<file path="config.mk">
export PLATFORM = asap7
export DESIGN_NAME = axi_slv_wr_mem_flat
export DESIGN_NICKNAME = d
export VERILOG_FILES = /design/src/rtl/axi_slv_wr_mem_if.sv /design/src/rtl/axi_slv_wr_mem.sv /design/src/flat_wrapper.sv
export SDC_FILE = /design/constraint.sdc
export NUM_CORES = 1
export LEC_CHECK = 0
export BUFFER_PORTS_ARGS = -buffer_cell BUFx3_ASAP7_75t_R
export CAP_MARGIN = 5
export CORE_MARGIN = 1
export CORE_UTILIZATION = 62
export CORNER = TC
export DETAILED_ROUTE_END_ITERATION = 6
export MAX_ROUTING_LAYER = M5
export PLACE_DENSITY = 0.83
export SETUP_SLACK_MARGIN = 40.0
export SYNTH_ARGS = -nofsm -noshare
export SYNTH_HDL_FRONTEND = slang
export SYNTH_SLANG_ARGS = --single-unit
</file>
<file path="constraint.sdc">
# times in ps, capacitances in fF
create_clock -name ACLK -period 530 [get_ports ACLK]
set_input_delay 106 -clock ACLK [delete_from_list [all_inputs] [get_ports ACLK]]
set_output_delay 106 -clock ACLK [all_outputs]
set_load 5 [all_outputs]
</file>
<file path="src/rtl/axi_slv_wr_mem_if.sv">
// rtl/axi_slv_wr_mem_if.sv - AW/W/B channel bundle between a write master and axi_slv_wr_mem
interface axi_slv_wr_mem_if #(
  parameter int ADDR_WIDTH = 32
);
  logic [ADDR_WIDTH-1:0] AW_ADDR_q;
  logic [3:0]            AW_ID;
  logic [3:0]            AW_LEN;
  logic [2:0]            AW_SIZE;
  logic [1:0]            AW_BURST;
  logic                  AWVALID;
  logic                  AWREADY;

  logic [31:0]           W_DATA;
  logic [3:0]            W_STRB;
  logic                  W_LAST;
  logic [3:0]            W_ID;
  logic                  WVALID;
  logic                  WREADY;

  logic [3:0]            B_ID;
  logic [1:0]            B_RESP;
  logic                  BVALID;
  logic                  BREADY;

  modport master (
    output AW_ADDR_q, AW_ID, AW_LEN, AW_SIZE, AW_BURST, AWVALID,
    input  AWREADY,
    output W_DATA, W_STRB, W_LAST, W_ID, WVALID,
    input  WREADY,
    input  B_ID, B_RESP, BVALID,
    output BREADY
  );

  modport slave (
    input  AW_ADDR_q, AW_ID, AW_LEN, AW_SIZE, AW_BURST, AWVALID,
    output AWREADY,
    input  W_DATA, W_STRB, W_LAST, W_ID, WVALID,
    output WREADY,
    output B_ID, B_RESP, BVALID,
    input  BREADY
  );
endinterface

</file>
<file path="src/rtl/axi_slv_wr_mem.sv">
// rtl/axi_slv_wr_mem.sv - AXI write-channel slave into word memory; AXI_SLV_WRAP_EN enables WRAP bursts
module axi_slv_wr_mem #(
  parameter int ADDR_WIDTH = 32,
  parameter int DATA_WIDTH = 32,
  parameter int MEM_DEPTH  = 16
) (
  input  logic                         ACLK,
  input  logic                         ARESETn,
  axi_slv_wr_mem_if.slave              bus,
  input  logic [$clog2(MEM_DEPTH)-1:0] DBG_ADDR,
  output logic [DATA_WIDTH-1:0]        DBG_DATA
);
  localparam int IDX_W = $clog2(MEM_DEPTH);

  typedef enum logic [1:0] {IDLE, DATA, RESP} state_e;

  state_e                state_q, state_d;
  logic                  rdy_en_q;
  logic [ADDR_WIDTH-1:0] addr_q, addr_d;
  logic [3:0]            id_q, id_d;
  logic [3:0]            len_q, len_d;
  logic [3:0]            cnt_q, cnt_d;
  logic [2:0]            size_q, size_d;
  logic [1:0]            burst_q, burst_d;
  logic                  burst_err_q, burst_err_d;
  logic                  slverr_q, slverr_d;
  logic                  decerr_q, decerr_d;

  logic                  aw_ready, w_ready, b_valid;
  logic                  aw_hs, w_hs, b_hs;
  logic                  aw_err, last_beat, beat_oor, wr_en;
  logic [ADDR_WIDTH-3:0] word_idx;
  logic [ADDR_WIDTH-1:0] incr, next_addr;
`ifdef AXI_SLV_WRAP_EN
  logic [ADDR_WIDTH-1:0] aw_mask, bound;
`endif

  logic [DATA_WIDTH-1:0] mem [MEM_DEPTH];

  // rdy_en_q keeps AWREADY low through reset and for the edge that releases it
  assign aw_ready = rdy_en_q && (state_q == IDLE);
  assign w_ready  = (state_q == DATA);
  assign b_valid  = (state_q == RESP);

  assign bus.AWREADY = aw_ready;
  assign bus.WREADY  = w_ready;
  assign bus.BVALID  = b_valid;
  assign bus.B_ID    = id_q;
  assign bus.B_RESP  = decerr_q ? 2'b11 : (slverr_q ? 2'b10 : 2'b00);

  assign aw_hs     = bus.AWVALID && aw_ready;
  assign w_hs      = bus.WVALID && w_ready;
  assign b_hs      = b_valid && bus.BREADY;
  assign last_beat = (cnt_q == len_q);
  assign word_idx  = addr_q[ADDR_WIDTH-1:2];
  assign beat_oor  = (word_idx >= (ADDR_WIDTH-2)'(MEM_DEPTH));
  assign DBG_DATA  = mem[DBG_ADDR];

  always_comb begin
    aw_err = (bus.AW_SIZE > 3'd2) || (bus.AW_BURST == 2'b11);
`ifdef AXI_SLV_WRAP_EN
    aw_mask = (ADDR_WIDTH'(1) << bus.AW_SIZE) - ADDR_WIDTH'(1);
    if (bus.AW_BURST == 2'b10) begin
      if (!(bus.AW_LEN inside {4'd1, 4'd3, 4'd7, 4'd15})) aw_err = 1'b1;
      if ((bus.AW_ADDR_q & aw_mask) != '0)               aw_err = 1'b1;
    end
`else
    if (bus.AW_BURST == 2'b10) aw_err = 1'b1;
`endif
  end

  // FIXED and unsupported burst types keep the address where it is
  always_comb begin
    incr      = ADDR_WIDTH'(1) << size_q;
    next_addr = addr_q;
`ifdef AXI_SLV_WRAP_EN
    bound     = (ADDR_WIDTH'(len_q) + ADDR_WIDTH'(1)) << size_q;
`endif
    case (burst_q)
      2'b01:   next_addr = addr_q + incr;
`ifdef AXI_SLV_WRAP_EN
      2'b10:   next_addr = (addr_q & ~(bound - ADDR_WIDTH'(1))) |
                           ((addr_q + incr) & (bound - ADDR_WIDTH'(1)));
`endif
      default: next_addr = addr_q;
    endcase
  end

  always_comb begin
    state_d     = state_q;
    addr_d      = addr_q;
    id_d        = id_q;
    len_d       = len_q;
    cnt_d       = cnt_q;
    size_d      = size_q;
    burst_d     = burst_q;
    burst_err_d = burst_err_q;
    slverr_d    = slverr_q;
    decerr_d    = decerr_q;
    wr_en       = 1'b0;
    case (state_q)
      IDLE: begin
        if (aw_hs) begin
          addr_d      = bus.AW_ADDR_q;
          id_d        = bus.AW_ID;
          len_d       = bus.AW_LEN;
          size_d      = bus.AW_SIZE;
          burst_d     = bus.AW_BURST;
          cnt_d       = 4'd0;
          burst_err_d = aw_err;
          slverr_d    = aw_err;
          decerr_d    = 1'b0;
          state_d     = DATA;
        end
      end
      DATA: begin
        if (w_hs) begin
          if (beat_oor)          decerr_d = 1'b1;
          else if (!burst_err_q) wr_en    = 1'b1;
          if (bus.W_ID != id_q)       slverr_d = 1'b1;
          if (bus.W_LAST != last_beat) slverr_d = 1'b1;
          addr_d = next_addr;
          cnt_d  = cnt_q + 4'd1;
          if (last_beat) state_d = RESP;
        end
      end
      RESP: begin
        if (b_hs) state_d = IDLE;
      end
      default: state_d = IDLE;
    endcase
  end

  always_ff @(posedge ACLK or negedge ARESETn) begin
    if (!ARESETn) begin
      state_q     <= IDLE;
      rdy_en_q    <= 1'b0;
      addr_q      <= '0;
      id_q        <= 4'd0;
      len_q       <= 4'd0;
      cnt_q       <= 4'd0;
      size_q      <= 3'd0;
      burst_q     <= 2'd0;
      burst_err_q <= 1'b0;
      slverr_q    <= 1'b0;
      decerr_q    <= 1'b0;
    end else begin
      state_q     <= state_d;
      rdy_en_q    <= 1'b1;
      addr_q      <= addr_d;
      id_q        <= id_d;
      len_q       <= len_d;
      cnt_q       <= cnt_d;
      size_q      <= size_d;
      burst_q     <= burst_d;
      burst_err_q <= burst_err_d;
      slverr_q    <= slverr_d;
      decerr_q    <= decerr_d;
    end
  end

  // Memory has no reset so contents survive ARESETn
  always_ff @(posedge ACLK) begin
    if (wr_en) begin
      for (int b = 0; b < DATA_WIDTH / 8; b++) begin
        if (bus.W_STRB[b]) mem[addr_q[IDX_W+1:2]][8*b +: 8] <= bus.W_DATA[8*b +: 8];
      end
    end
  end
endmodule

</file>
<file path="src/flat_wrapper.sv">
// flat-port wrapper written by rule: the top's interface ports become plain ports
module axi_slv_wr_mem_flat 
#(
  parameter int ADDR_WIDTH = 32,
  parameter int DATA_WIDTH = 32,
  parameter int MEM_DEPTH  = 16
)
  (ACLK, ARESETn, DBG_ADDR, DBG_DATA, bus_AW_ADDR_q, bus_AW_ID, bus_AW_LEN, bus_AW_SIZE, bus_AW_BURST, bus_AWVALID, bus_AWREADY, bus_W_DATA, bus_W_STRB, bus_W_LAST, bus_W_ID, bus_WVALID, bus_WREADY, bus_B_ID, bus_B_RESP, bus_BVALID, bus_BREADY);
  axi_slv_wr_mem_if #(.ADDR_WIDTH(ADDR_WIDTH)) bus_i ();
  input  logic ACLK;
  input  logic ARESETn;
  input  logic [$clog2(MEM_DEPTH)-1:0] DBG_ADDR;
  output logic [DATA_WIDTH-1:0] DBG_DATA;
  input wire logic [$bits(bus_i.AW_ADDR_q)-1:0] bus_AW_ADDR_q;
  input wire logic [$bits(bus_i.AW_ID)-1:0] bus_AW_ID;
  input wire logic [$bits(bus_i.AW_LEN)-1:0] bus_AW_LEN;
  input wire logic [$bits(bus_i.AW_SIZE)-1:0] bus_AW_SIZE;
  input wire logic [$bits(bus_i.AW_BURST)-1:0] bus_AW_BURST;
  input wire logic [$bits(bus_i.AWVALID)-1:0] bus_AWVALID;
  output wire logic [$bits(bus_i.AWREADY)-1:0] bus_AWREADY;
  input wire logic [$bits(bus_i.W_DATA)-1:0] bus_W_DATA;
  input wire logic [$bits(bus_i.W_STRB)-1:0] bus_W_STRB;
  input wire logic [$bits(bus_i.W_LAST)-1:0] bus_W_LAST;
  input wire logic [$bits(bus_i.W_ID)-1:0] bus_W_ID;
  input wire logic [$bits(bus_i.WVALID)-1:0] bus_WVALID;
  output wire logic [$bits(bus_i.WREADY)-1:0] bus_WREADY;
  output wire logic [$bits(bus_i.B_ID)-1:0] bus_B_ID;
  output wire logic [$bits(bus_i.B_RESP)-1:0] bus_B_RESP;
  output wire logic [$bits(bus_i.BVALID)-1:0] bus_BVALID;
  input wire logic [$bits(bus_i.BREADY)-1:0] bus_BREADY;
  assign bus_i.AW_ADDR_q = bus_AW_ADDR_q;
  assign bus_i.AW_ID = bus_AW_ID;
  assign bus_i.AW_LEN = bus_AW_LEN;
  assign bus_i.AW_SIZE = bus_AW_SIZE;
  assign bus_i.AW_BURST = bus_AW_BURST;
  assign bus_i.AWVALID = bus_AWVALID;
  assign bus_AWREADY = bus_i.AWREADY;
  assign bus_i.W_DATA = bus_W_DATA;
  assign bus_i.W_STRB = bus_W_STRB;
  assign bus_i.W_LAST = bus_W_LAST;
  assign bus_i.W_ID = bus_W_ID;
  assign bus_i.WVALID = bus_WVALID;
  assign bus_WREADY = bus_i.WREADY;
  assign bus_B_ID = bus_i.B_ID;
  assign bus_B_RESP = bus_i.B_RESP;
  assign bus_BVALID = bus_i.BVALID;
  assign bus_i.BREADY = bus_BREADY;
  axi_slv_wr_mem #(.ADDR_WIDTH(ADDR_WIDTH), .DATA_WIDTH(DATA_WIDTH), .MEM_DEPTH(MEM_DEPTH)) u_core (.ACLK(ACLK), .ARESETn(ARESETn), .bus(bus_i), .DBG_ADDR(DBG_ADDR), .DBG_DATA(DBG_DATA));
endmodule
</file>
==> impl_metrics.csv, run 1 <==
group,metric,value,unit
layout,synthToLayoutAreaGrowth,4.37,%
critical_path,cp_num_buf_inv,4,
yosys,yosys_register_bits,567,
worst_hold_path,hp-class,"in -> reg",
cts,worst_setup_hold_path_clk_slew,18,ps
global_routing,grt_start_max_net_pins,73,
critical_path,timing.critical_path.from_type,"input port",
yosys,synth_top_area_share,0.359,
floorplanning,floorplan.initialDensity,0.627,
yosys,synth_flop_cell,"DFFHQNx1",
routing,routedWlPerCell,2.47,um
critical_path,critPathTopFamily,"buffers and inverters",
global_routing,use_m2,0.329,
timing,timing.final.setup_violations,0,
timing,post-route-period-util,0.945,
power_and_ir_drop,power_density_over_the_cells,7230,mW/mm^2
power_and_ir_drop,finalPower,3140,uW
routing,detail_route.iter0.violations,858,
routing,post-route-drc-count,0,
global_routing,grt_pass1_wl,13.7,mm
cts,cts-buffers-inserted,30,
global_routing,groute.layer.m4.usage,0.0251,
routing,routed_vias,29771,
routing,drtAntennaViolNets,0,
critical_path,slowest_delay,42,ps
yosys,synth_seq_area_share,0.409,
layout,ff_latch_area,170,sq um
yosys,mapped_cell_area,416,sq um
critical_path,timing.setup.critical_path_class,"in -> out",
global_routing,grt_total_ovfl,0,
layout,final_cell_count_no_fill,3605,
critical_path,worst_path_max_delay_cell,"BUFx3",
yosys,ys_top_cells_by_area,"DFFHQNx1 (36%), NAND2x1 (11%), AO21x1 (9.8%)",
routing,totalWireLength,8.90,mm
layout,area_used_by_multi_input_combinational_logic,209,sq um
placement,globalplace.congestion,0.637,
cts,tritoncts,"built",
layout,layout.nets,3441,
yosys,syn_area_per_cell,0.125,sq um
timing,worst_clock_skew,14.6,ps
layout,insertedDiodeCount,0,
cts,cts.htree.levels,1,
placement,placedCellCount,3544,
timing,peak_freq,2.00,GHz
power_and_ir_drop,peakVddDrop,3.38,mV
cts,holdBufCountCts,0,
routing,m3WireLength,4.35,mm
power_and_ir_drop,power.static_leakage,0.411,uW
yosys,synthDistinctLibCells,39,
timing,timing.setup.tns,0,ps
yosys,synthArstFlopShare,0.0970,
timing,worst_slew_pin_tran,189,ps
critical_path,critical_path.cell_chain,"BUFx8 -> BUFx12f -> BUFx3 -> NAND2x1 -> OA211x2 -> OR3x1 -> OA21x2 -> AO21x1 -> BUFx3",
layout,nFillCells,3371,
cts,insertion_delay,105,ps
cts,tritoncts_num_sinks,567,
floorplanning,boundaryPins,136,
cts,clk_path_buf_depth,3,
timing,period_minus_slack,501,ps
routing,detailedRoute.firstPassIterationCount,4,
floorplanning,coreArea,663,sq um
timing,rel_slew_slack,0.410,
routing,routedLengthm2,3.15,mm
critical_path,critPathMaxFanout,49,
yosys,synthesis.instances,3326,
critical_path,crit_path_frequent_cell,"BUFx3",
placement,io_buffer_count,135,
layout,final_common_cell,"NAND2x1",
floorplanning,chipHeight,27.9,um
floorplanning,die-area,778,sq um
yosys,yosysWarnings,1,
critical_path,critPathCaptureType,"primary output",
global_routing,global_route.peak_usage_layer,"M2",
cts,root_buffer,"BUFx8",
routing,vias_per_cell,8.26,
critical_path,timing.critical_path.required,424,ps
critical_path,crit_arrival,395,ps
layout,most-common-layout-cells,"NAND2x1 (522), DFFHQNx1 (512), AO21x1 (466)",
floorplanning,die-width,27.9,um
timing,drv_slew,0,
run,drv.max_cap_violation_count,0,
global_routing,grt_usage,0.173,
yosys,synth_top_area_cell,"DFFHQNx1",
global_routing,grtUsagem3,0.275,
layout,final_layout_size_suffix_gt1_frac,0.266,
timing,grt_setup_unrepaired,"yes",
timing,final_hold_vio_count,0,
floorplanning,fp-row-count,95,
routing,detailroute.wirelength.m4,1.20,mm
placement,dp_hpwl,5.79,mm
global_routing,number_of_global_route_vias_before_repair,26835,
status,outcome,"finished, final reports clean",
==> state kept, by name, indices dropped and copies added, names as in the netlist <==
signal / count
u_core.mem: 512
u_core.addr_q: 32
u_core.bus.B_ID: 4
u_core.cnt_q: 4
u_core.len_q: 4
u_core.size_q: 3
u_core.burst_q: 2
u_core.state_q: 2
u_core.burst_err_q: 1
u_core.decerr_q: 1
u_core.rdy_en_q: 1
u_core.slverr_q: 1
==> metal layers <==
metal | up-vias | part of all wire
M7 | - | 0
M6 | 0 | 0
M3 | 2226 | 0.49
M2 | 16110 | 0.35
M5 | 0 | 0.023
M4 | 179 | 0.13
M1 | 11256 | -
==> report_power, final <==
group | total (uW) | leakage (uW) | switching, uW | internal (uW)
logic | 822 | 0.272 | 461 | 361
clock network | 894 | 0.0184 | 434 | 459
registers | 1420 | 0.120 | 82.0 | 1340
==> through the flow <==
step / util / setup slack (ps) / area [sq um] / hold WS, ps
after floorplan: - / 56.1 / 418 / 55.4
after global placement: 0.633 / 28.9 / 420 / 57.3
after detailed placement: 0.633 / 29.2 / 420 / 57.8
after CTS: 0.652 / 38.8 / 433 / 14.5
after global routing: 0.654 / 33.0 / 434 / 14.4
final: 0.654 / 29.4 / 434 / 20.5
==> final timing paths <==
check,start,endpoint,slack (ps),cells past startpoint
setup / recovery,DBG_ADDR[0],DBG_DATA[20],29,9
hold / removal,bus_AW_LEN[2],u_core.len_q[2],20,2
setup reg to reg,u_core.addr_q[16],u_core.mem[10][9],54,8
hold reg to reg,u_core.burst_err_q,u_core.burst_err_q,57,1
max in group asynchronous,ARESETn,u_core.cnt_q[3],457,1
min in group asynchronous,ARESETn,u_core.addr_q[28],21,1
==> cell families after synthesis <==
kind of cell,Yosys count,share of synthesized area
simple gates,1087,0.233
xor+xnor,16,0.00617
fa+ha+maj,1,0.000491
flops,567,0.409
buf+inv,569,0.0887
compound gates,1085,0.262
other cells,1,0.000105
==> worst reg2reg max path, stage delays in order (launching register included) <==
cell and delay (ps):
DFFASRHQNx1 79, AND4x1 38, AND5x1 43, AND5x2 46
AND4x2 54, AND2x4 48, BUFx6f 64, NAND2x1 49
OA21x2 43
==> timing repair <==
| action | 4_1_cts | 5_1_grt |
|---|---|---|
| setup endpoints to repair | 4 | 65 |
| resized for setup | 1 | 16 |
| gates cloned | 1 | 3 |
| hold endpoints to repair | 0 | 0 |
| setup buffers | 0 | 3 |
| pin swaps | 1 | 2 |
==> cell type report <==
| class | instances | share of cell area |
|---|---|---|
| Tap cell | 238 | 0.0160 |
| Clock buffer | 48 | 0.0269 |
| Sequential cell | 567 | 0.392 |
| Inverter | 303 | 0.0307 |
| Multi-Input combinational cell | 2189 | 0.481 |
| Tie cell | 56 | 0.00564 |
| Timing Repair Buffer | 198 | 0.0466 |
| Clock inverter | 6 | 0.00111 |
==> Yosys cell counts (3+ instances only) <==
cell           n
AND2x4         4
AND5x1         5
XOR2x2         5
NAND2x2        4
AND2x2        20
NOR3x1         3
OA211x2      233
OR3x1        117
BUFx12f        7
OAI21x1       15
DFFASRHQNx1   55
INVx1        303
DFFHQNx1     512
OR2x2         19
AO21x1       466
BUFx6f        35
OAI22x1        5
OR4x1         18
OR5x1         12
OA22x2         3
NOR2x1        82
BUFx2        200
OA21x2       338
AND3x1       268
NAND2x1      522
AOI21x1        7
XNOR2x2       11
AOI211x1       3
AND4x1         9
BUFx3         24
AOI22x1       11
Note: power is estimated with default switching activity, not from simulation.
==> run 2: changes to the inputs <==
==> constraint.sdc (replaced) <==
# times in ps, capacitances in fF
create_clock -name ACLK -period 530 [get_ports ACLK]
set_input_delay 106 -clock ACLK [delete_from_list [all_inputs] [get_ports ACLK]]
set_output_delay 106 -clock ACLK [all_outputs]
set_load 2 [all_outputs]
==> run 2 against run 1 <==
The run now ends with negative setup slack unresolved. Sequential power barely moved. Wire length rose by 0.38%. Clock skew fell by 1.7 ps. Critical path depth fell by 2. Final cell count fell by 0.39%. Clock-buffer cell count fell by 7.
==> impl_metrics.csv, run 2 (synthesis results as in run 1) <==
group,metric,value,unit
critical_path,slowest_delay,76,ps
layout,most-common-layout-cells,"NAND2x1 (520), DFFHQNx1 (512), AO21x1 (466)",
floorplanning,fp-row-count,95,
timing,final_hold_vio_count,0,
critical_path,crit-reg2reg-capture,"u_core.mem[0][0]",
routing,totalWireLength,8.93,mm
global_routing,grt_pass1_wl,13.7,mm
placement,dp_hpwl,5.78,mm
cts,holdBufCountCts,0,
timing,drv_slew,0,
global_routing,grt_total_ovfl,0,
critical_path,cp_num_buf_inv,3,
status,violations,"negative setup slack",
layout,area_used_by_multi_input_combinational_logic,209,sq um
power_and_ir_drop,internal-power,2150,uW
critical_path,timing.critical_path.from_type,"input port",
power_and_ir_drop,share_comb_of_total_power,0.253,
power_and_ir_drop,power_switching,983,uW
critical_path,crit_arrival,435,ps
critical_path,timing.setup.critical_path_class,"in -> out",
floorplanning,floorplan.initialDensity,0.627,
timing,rel_slew_slack,0.238,
critical_path,reg2reg_depth,8,
routing,vias_per_cell,8.24,
critical_path,critPathTopFamily,"compound AO/OA/AOI/OAI gates",
critical_path,setup.reg_to_reg.worst_slack,54,ps
worst_hold_path,worst_hold_startpoint,"bus_AW_LEN[0]",
cts,root_buffer,"BUFx8",
layout,final_core_utilization,0.654,
critical_path,crit_path_frequent_cell,"OA211x2",
floorplanning,die-width,27.9,um
global_routing,grt_start_max_net_pins,94,
timing,worst_clock_skew,12.9,ps
global_routing,number_of_global_route_vias_before_repair,26505,
floorplanning,coreArea,663,sq um
status,outcome,"complete, but fails checks",
timing,worst_slew_pin_tran,244,ps
cts,clk_path_buf_depth,3,
layout,postLayoutCellArea,434,sq um
routing,detailedRoute.firstPassIterationCount,4,
power_and_ir_drop,share_of_total_power_in_sequential_cells,0.453,
layout,final_common_cell,"NAND2x1",
layout,largest_reg_flops,512,
power_and_ir_drop,finalPower,3140,uW
critical_path,critical_path.cell_chain,"BUFx8 -> BUFx10 -> OA211x2 -> OR3x1 -> OA211x2 -> AO21x1 -> BUFx3",
critical_path,worst_path_max_delay_cell,"OA211x2",
power_and_ir_drop,clock_power_share,0.294,
critical_path,critPathCaptureType,"primary output",
cts,cts.htree.levels,1,
cts,cts-buffers-inserted,30,
cts,tritoncts,"built",
routing,drtAntennaViolNets,0,
critical_path,timing.critical_path.required,424,ps
worst_hold_path,hp-class,"in -> reg",
routing,routedWlPerCell,2.49,um
layout,insertedDiodeCount,0,
critical_path,regToRegStartpoint,"u_core.addr_q[16]",
floorplanning,die-area,778,sq um
floorplanning,boundaryPins,136,
layout,final_layout_size_suffix_gt1_frac,0.264,
critical_path,critPathMaxFanout,86,
power_and_ir_drop,switching_share_of_power,0.313,
power_and_ir_drop,peakVddDrop,3.83,mV
timing,timing.final.setup_violations,5,
cts,insertion_delay,105,ps
floorplanning,chipHeight,27.9,um
cts,worst_setup_hold_path_clk_slew,18,ps
layout,ff_latch_area,170,sq um
cts,cts_setup_buffers,0,
placement,io_buffer_count,135,
timing,postLayoutSetupSlackWorst,-11.3,ps
placement,dpl-instance-area,419,sq um
layout,synthToLayoutAreaGrowth,4.33,%
timing,post-route-period-util,1.02,
worst_hold_path,timing.hold.worst_path_depth,2,
worst_hold_path,timing.hold.worst_endpoint,"u_core.len_q[0]",
cts,tritoncts_num_sinks,567,
power_and_ir_drop,power_density_over_the_cells,7230,mW/mm^2
timing,period_minus_slack,541,ps
timing,grt_setup_unrepaired,"yes",
placement,dp_slack,49.4,ps
routing,post-route-drc-count,0,
power_and_ir_drop,power.static_leakage,0.410,uW
run,drv.max_cap_violation_count,0,
timing,peak_freq,1.85,GHz
routing,detail_route.iter0.violations,1037,
layout,nFillCells,3360,
global_routing,grt_usage,0.174,
placement,globalplace.congestion,0.630,
layout,layout.nets,3425,
routing,routed_vias,29585,
## run 2: what timing repair did
| item | in CTS | in global routing |
|---|---|---|
| setup endpoints to repair | 1 | 33 |
| pin swaps | 0 | 7 |
| resized for setup | 5 | 14 |
| gates cloned | 0 | 2 |
## run 2: worst max-delay path by stage
stage                startpoint           endpoint  slack, ps  cells past startpoint
5_1_grt             DBG_ADDR[1]       DBG_DATA[30]         21                      7
3_3_place_gp        DBG_ADDR[1]       DBG_DATA[21]         51                      7
4_1_cts             DBG_ADDR[1]       DBG_DATA[30]         47                      7
2_1_floorplan  u_core.size_q[2]  u_core.addr_q[17]         56                     13
6_report            DBG_ADDR[0]       DBG_DATA[21]        -11                      7
3_5_place_dp        DBG_ADDR[1]       DBG_DATA[30]         49                      7
## run 2: metal layers
metal | share of wire | GRT usage | vias to the layer above | wire length, um
M1 | - | - | 11225 | -
M2 | 0.36 | 0.330 | 16104 | 3200
M3 | 0.50 | 0.276 | 2094 | 4430
M4 | 0.12 | 0.0231 | 162 | 1110
M5 | 0.021 | 0.0188 | 0 | 191
M6 | 0 | - | 0 | 0
M7 | 0 | - | - | 0
## run 2: area by class of cell
type | count | area share
repair buffers | 182 | 0.0438
inverters | 303 | 0.0307
well taps | 238 | 0.0160
tie cells | 56 | 0.00565
multi-input cells | 2189 | 0.481
clock inverters | 15 | 0.00427
clock buffers | 41 | 0.0260
flip-flops and latches | 567 | 0.392
## run 2: power groups by stage
stage / Sequential, uW / Clock (uW) / Combinational (uW)
finish: 1420 / 922 / 795
global route: 1420 / 956 / 824
CTS: 1420 / 921 / 785
detailed placement: 1460 / 0 / 781
global placement: 1460 / 0 / 770
floorplan: 1430 / 0 / 692
## run 2: stage by stage
step                std cells  hold WS [ps]  setup TNS, ps
finish                   3591          16.5          -33.5
global route             3591          13.0              0
CTS                      3589          12.6              0
detailed placement       3533          59.6              0
global placement         3533          58.3              0
floorplan                3381          55.4              0
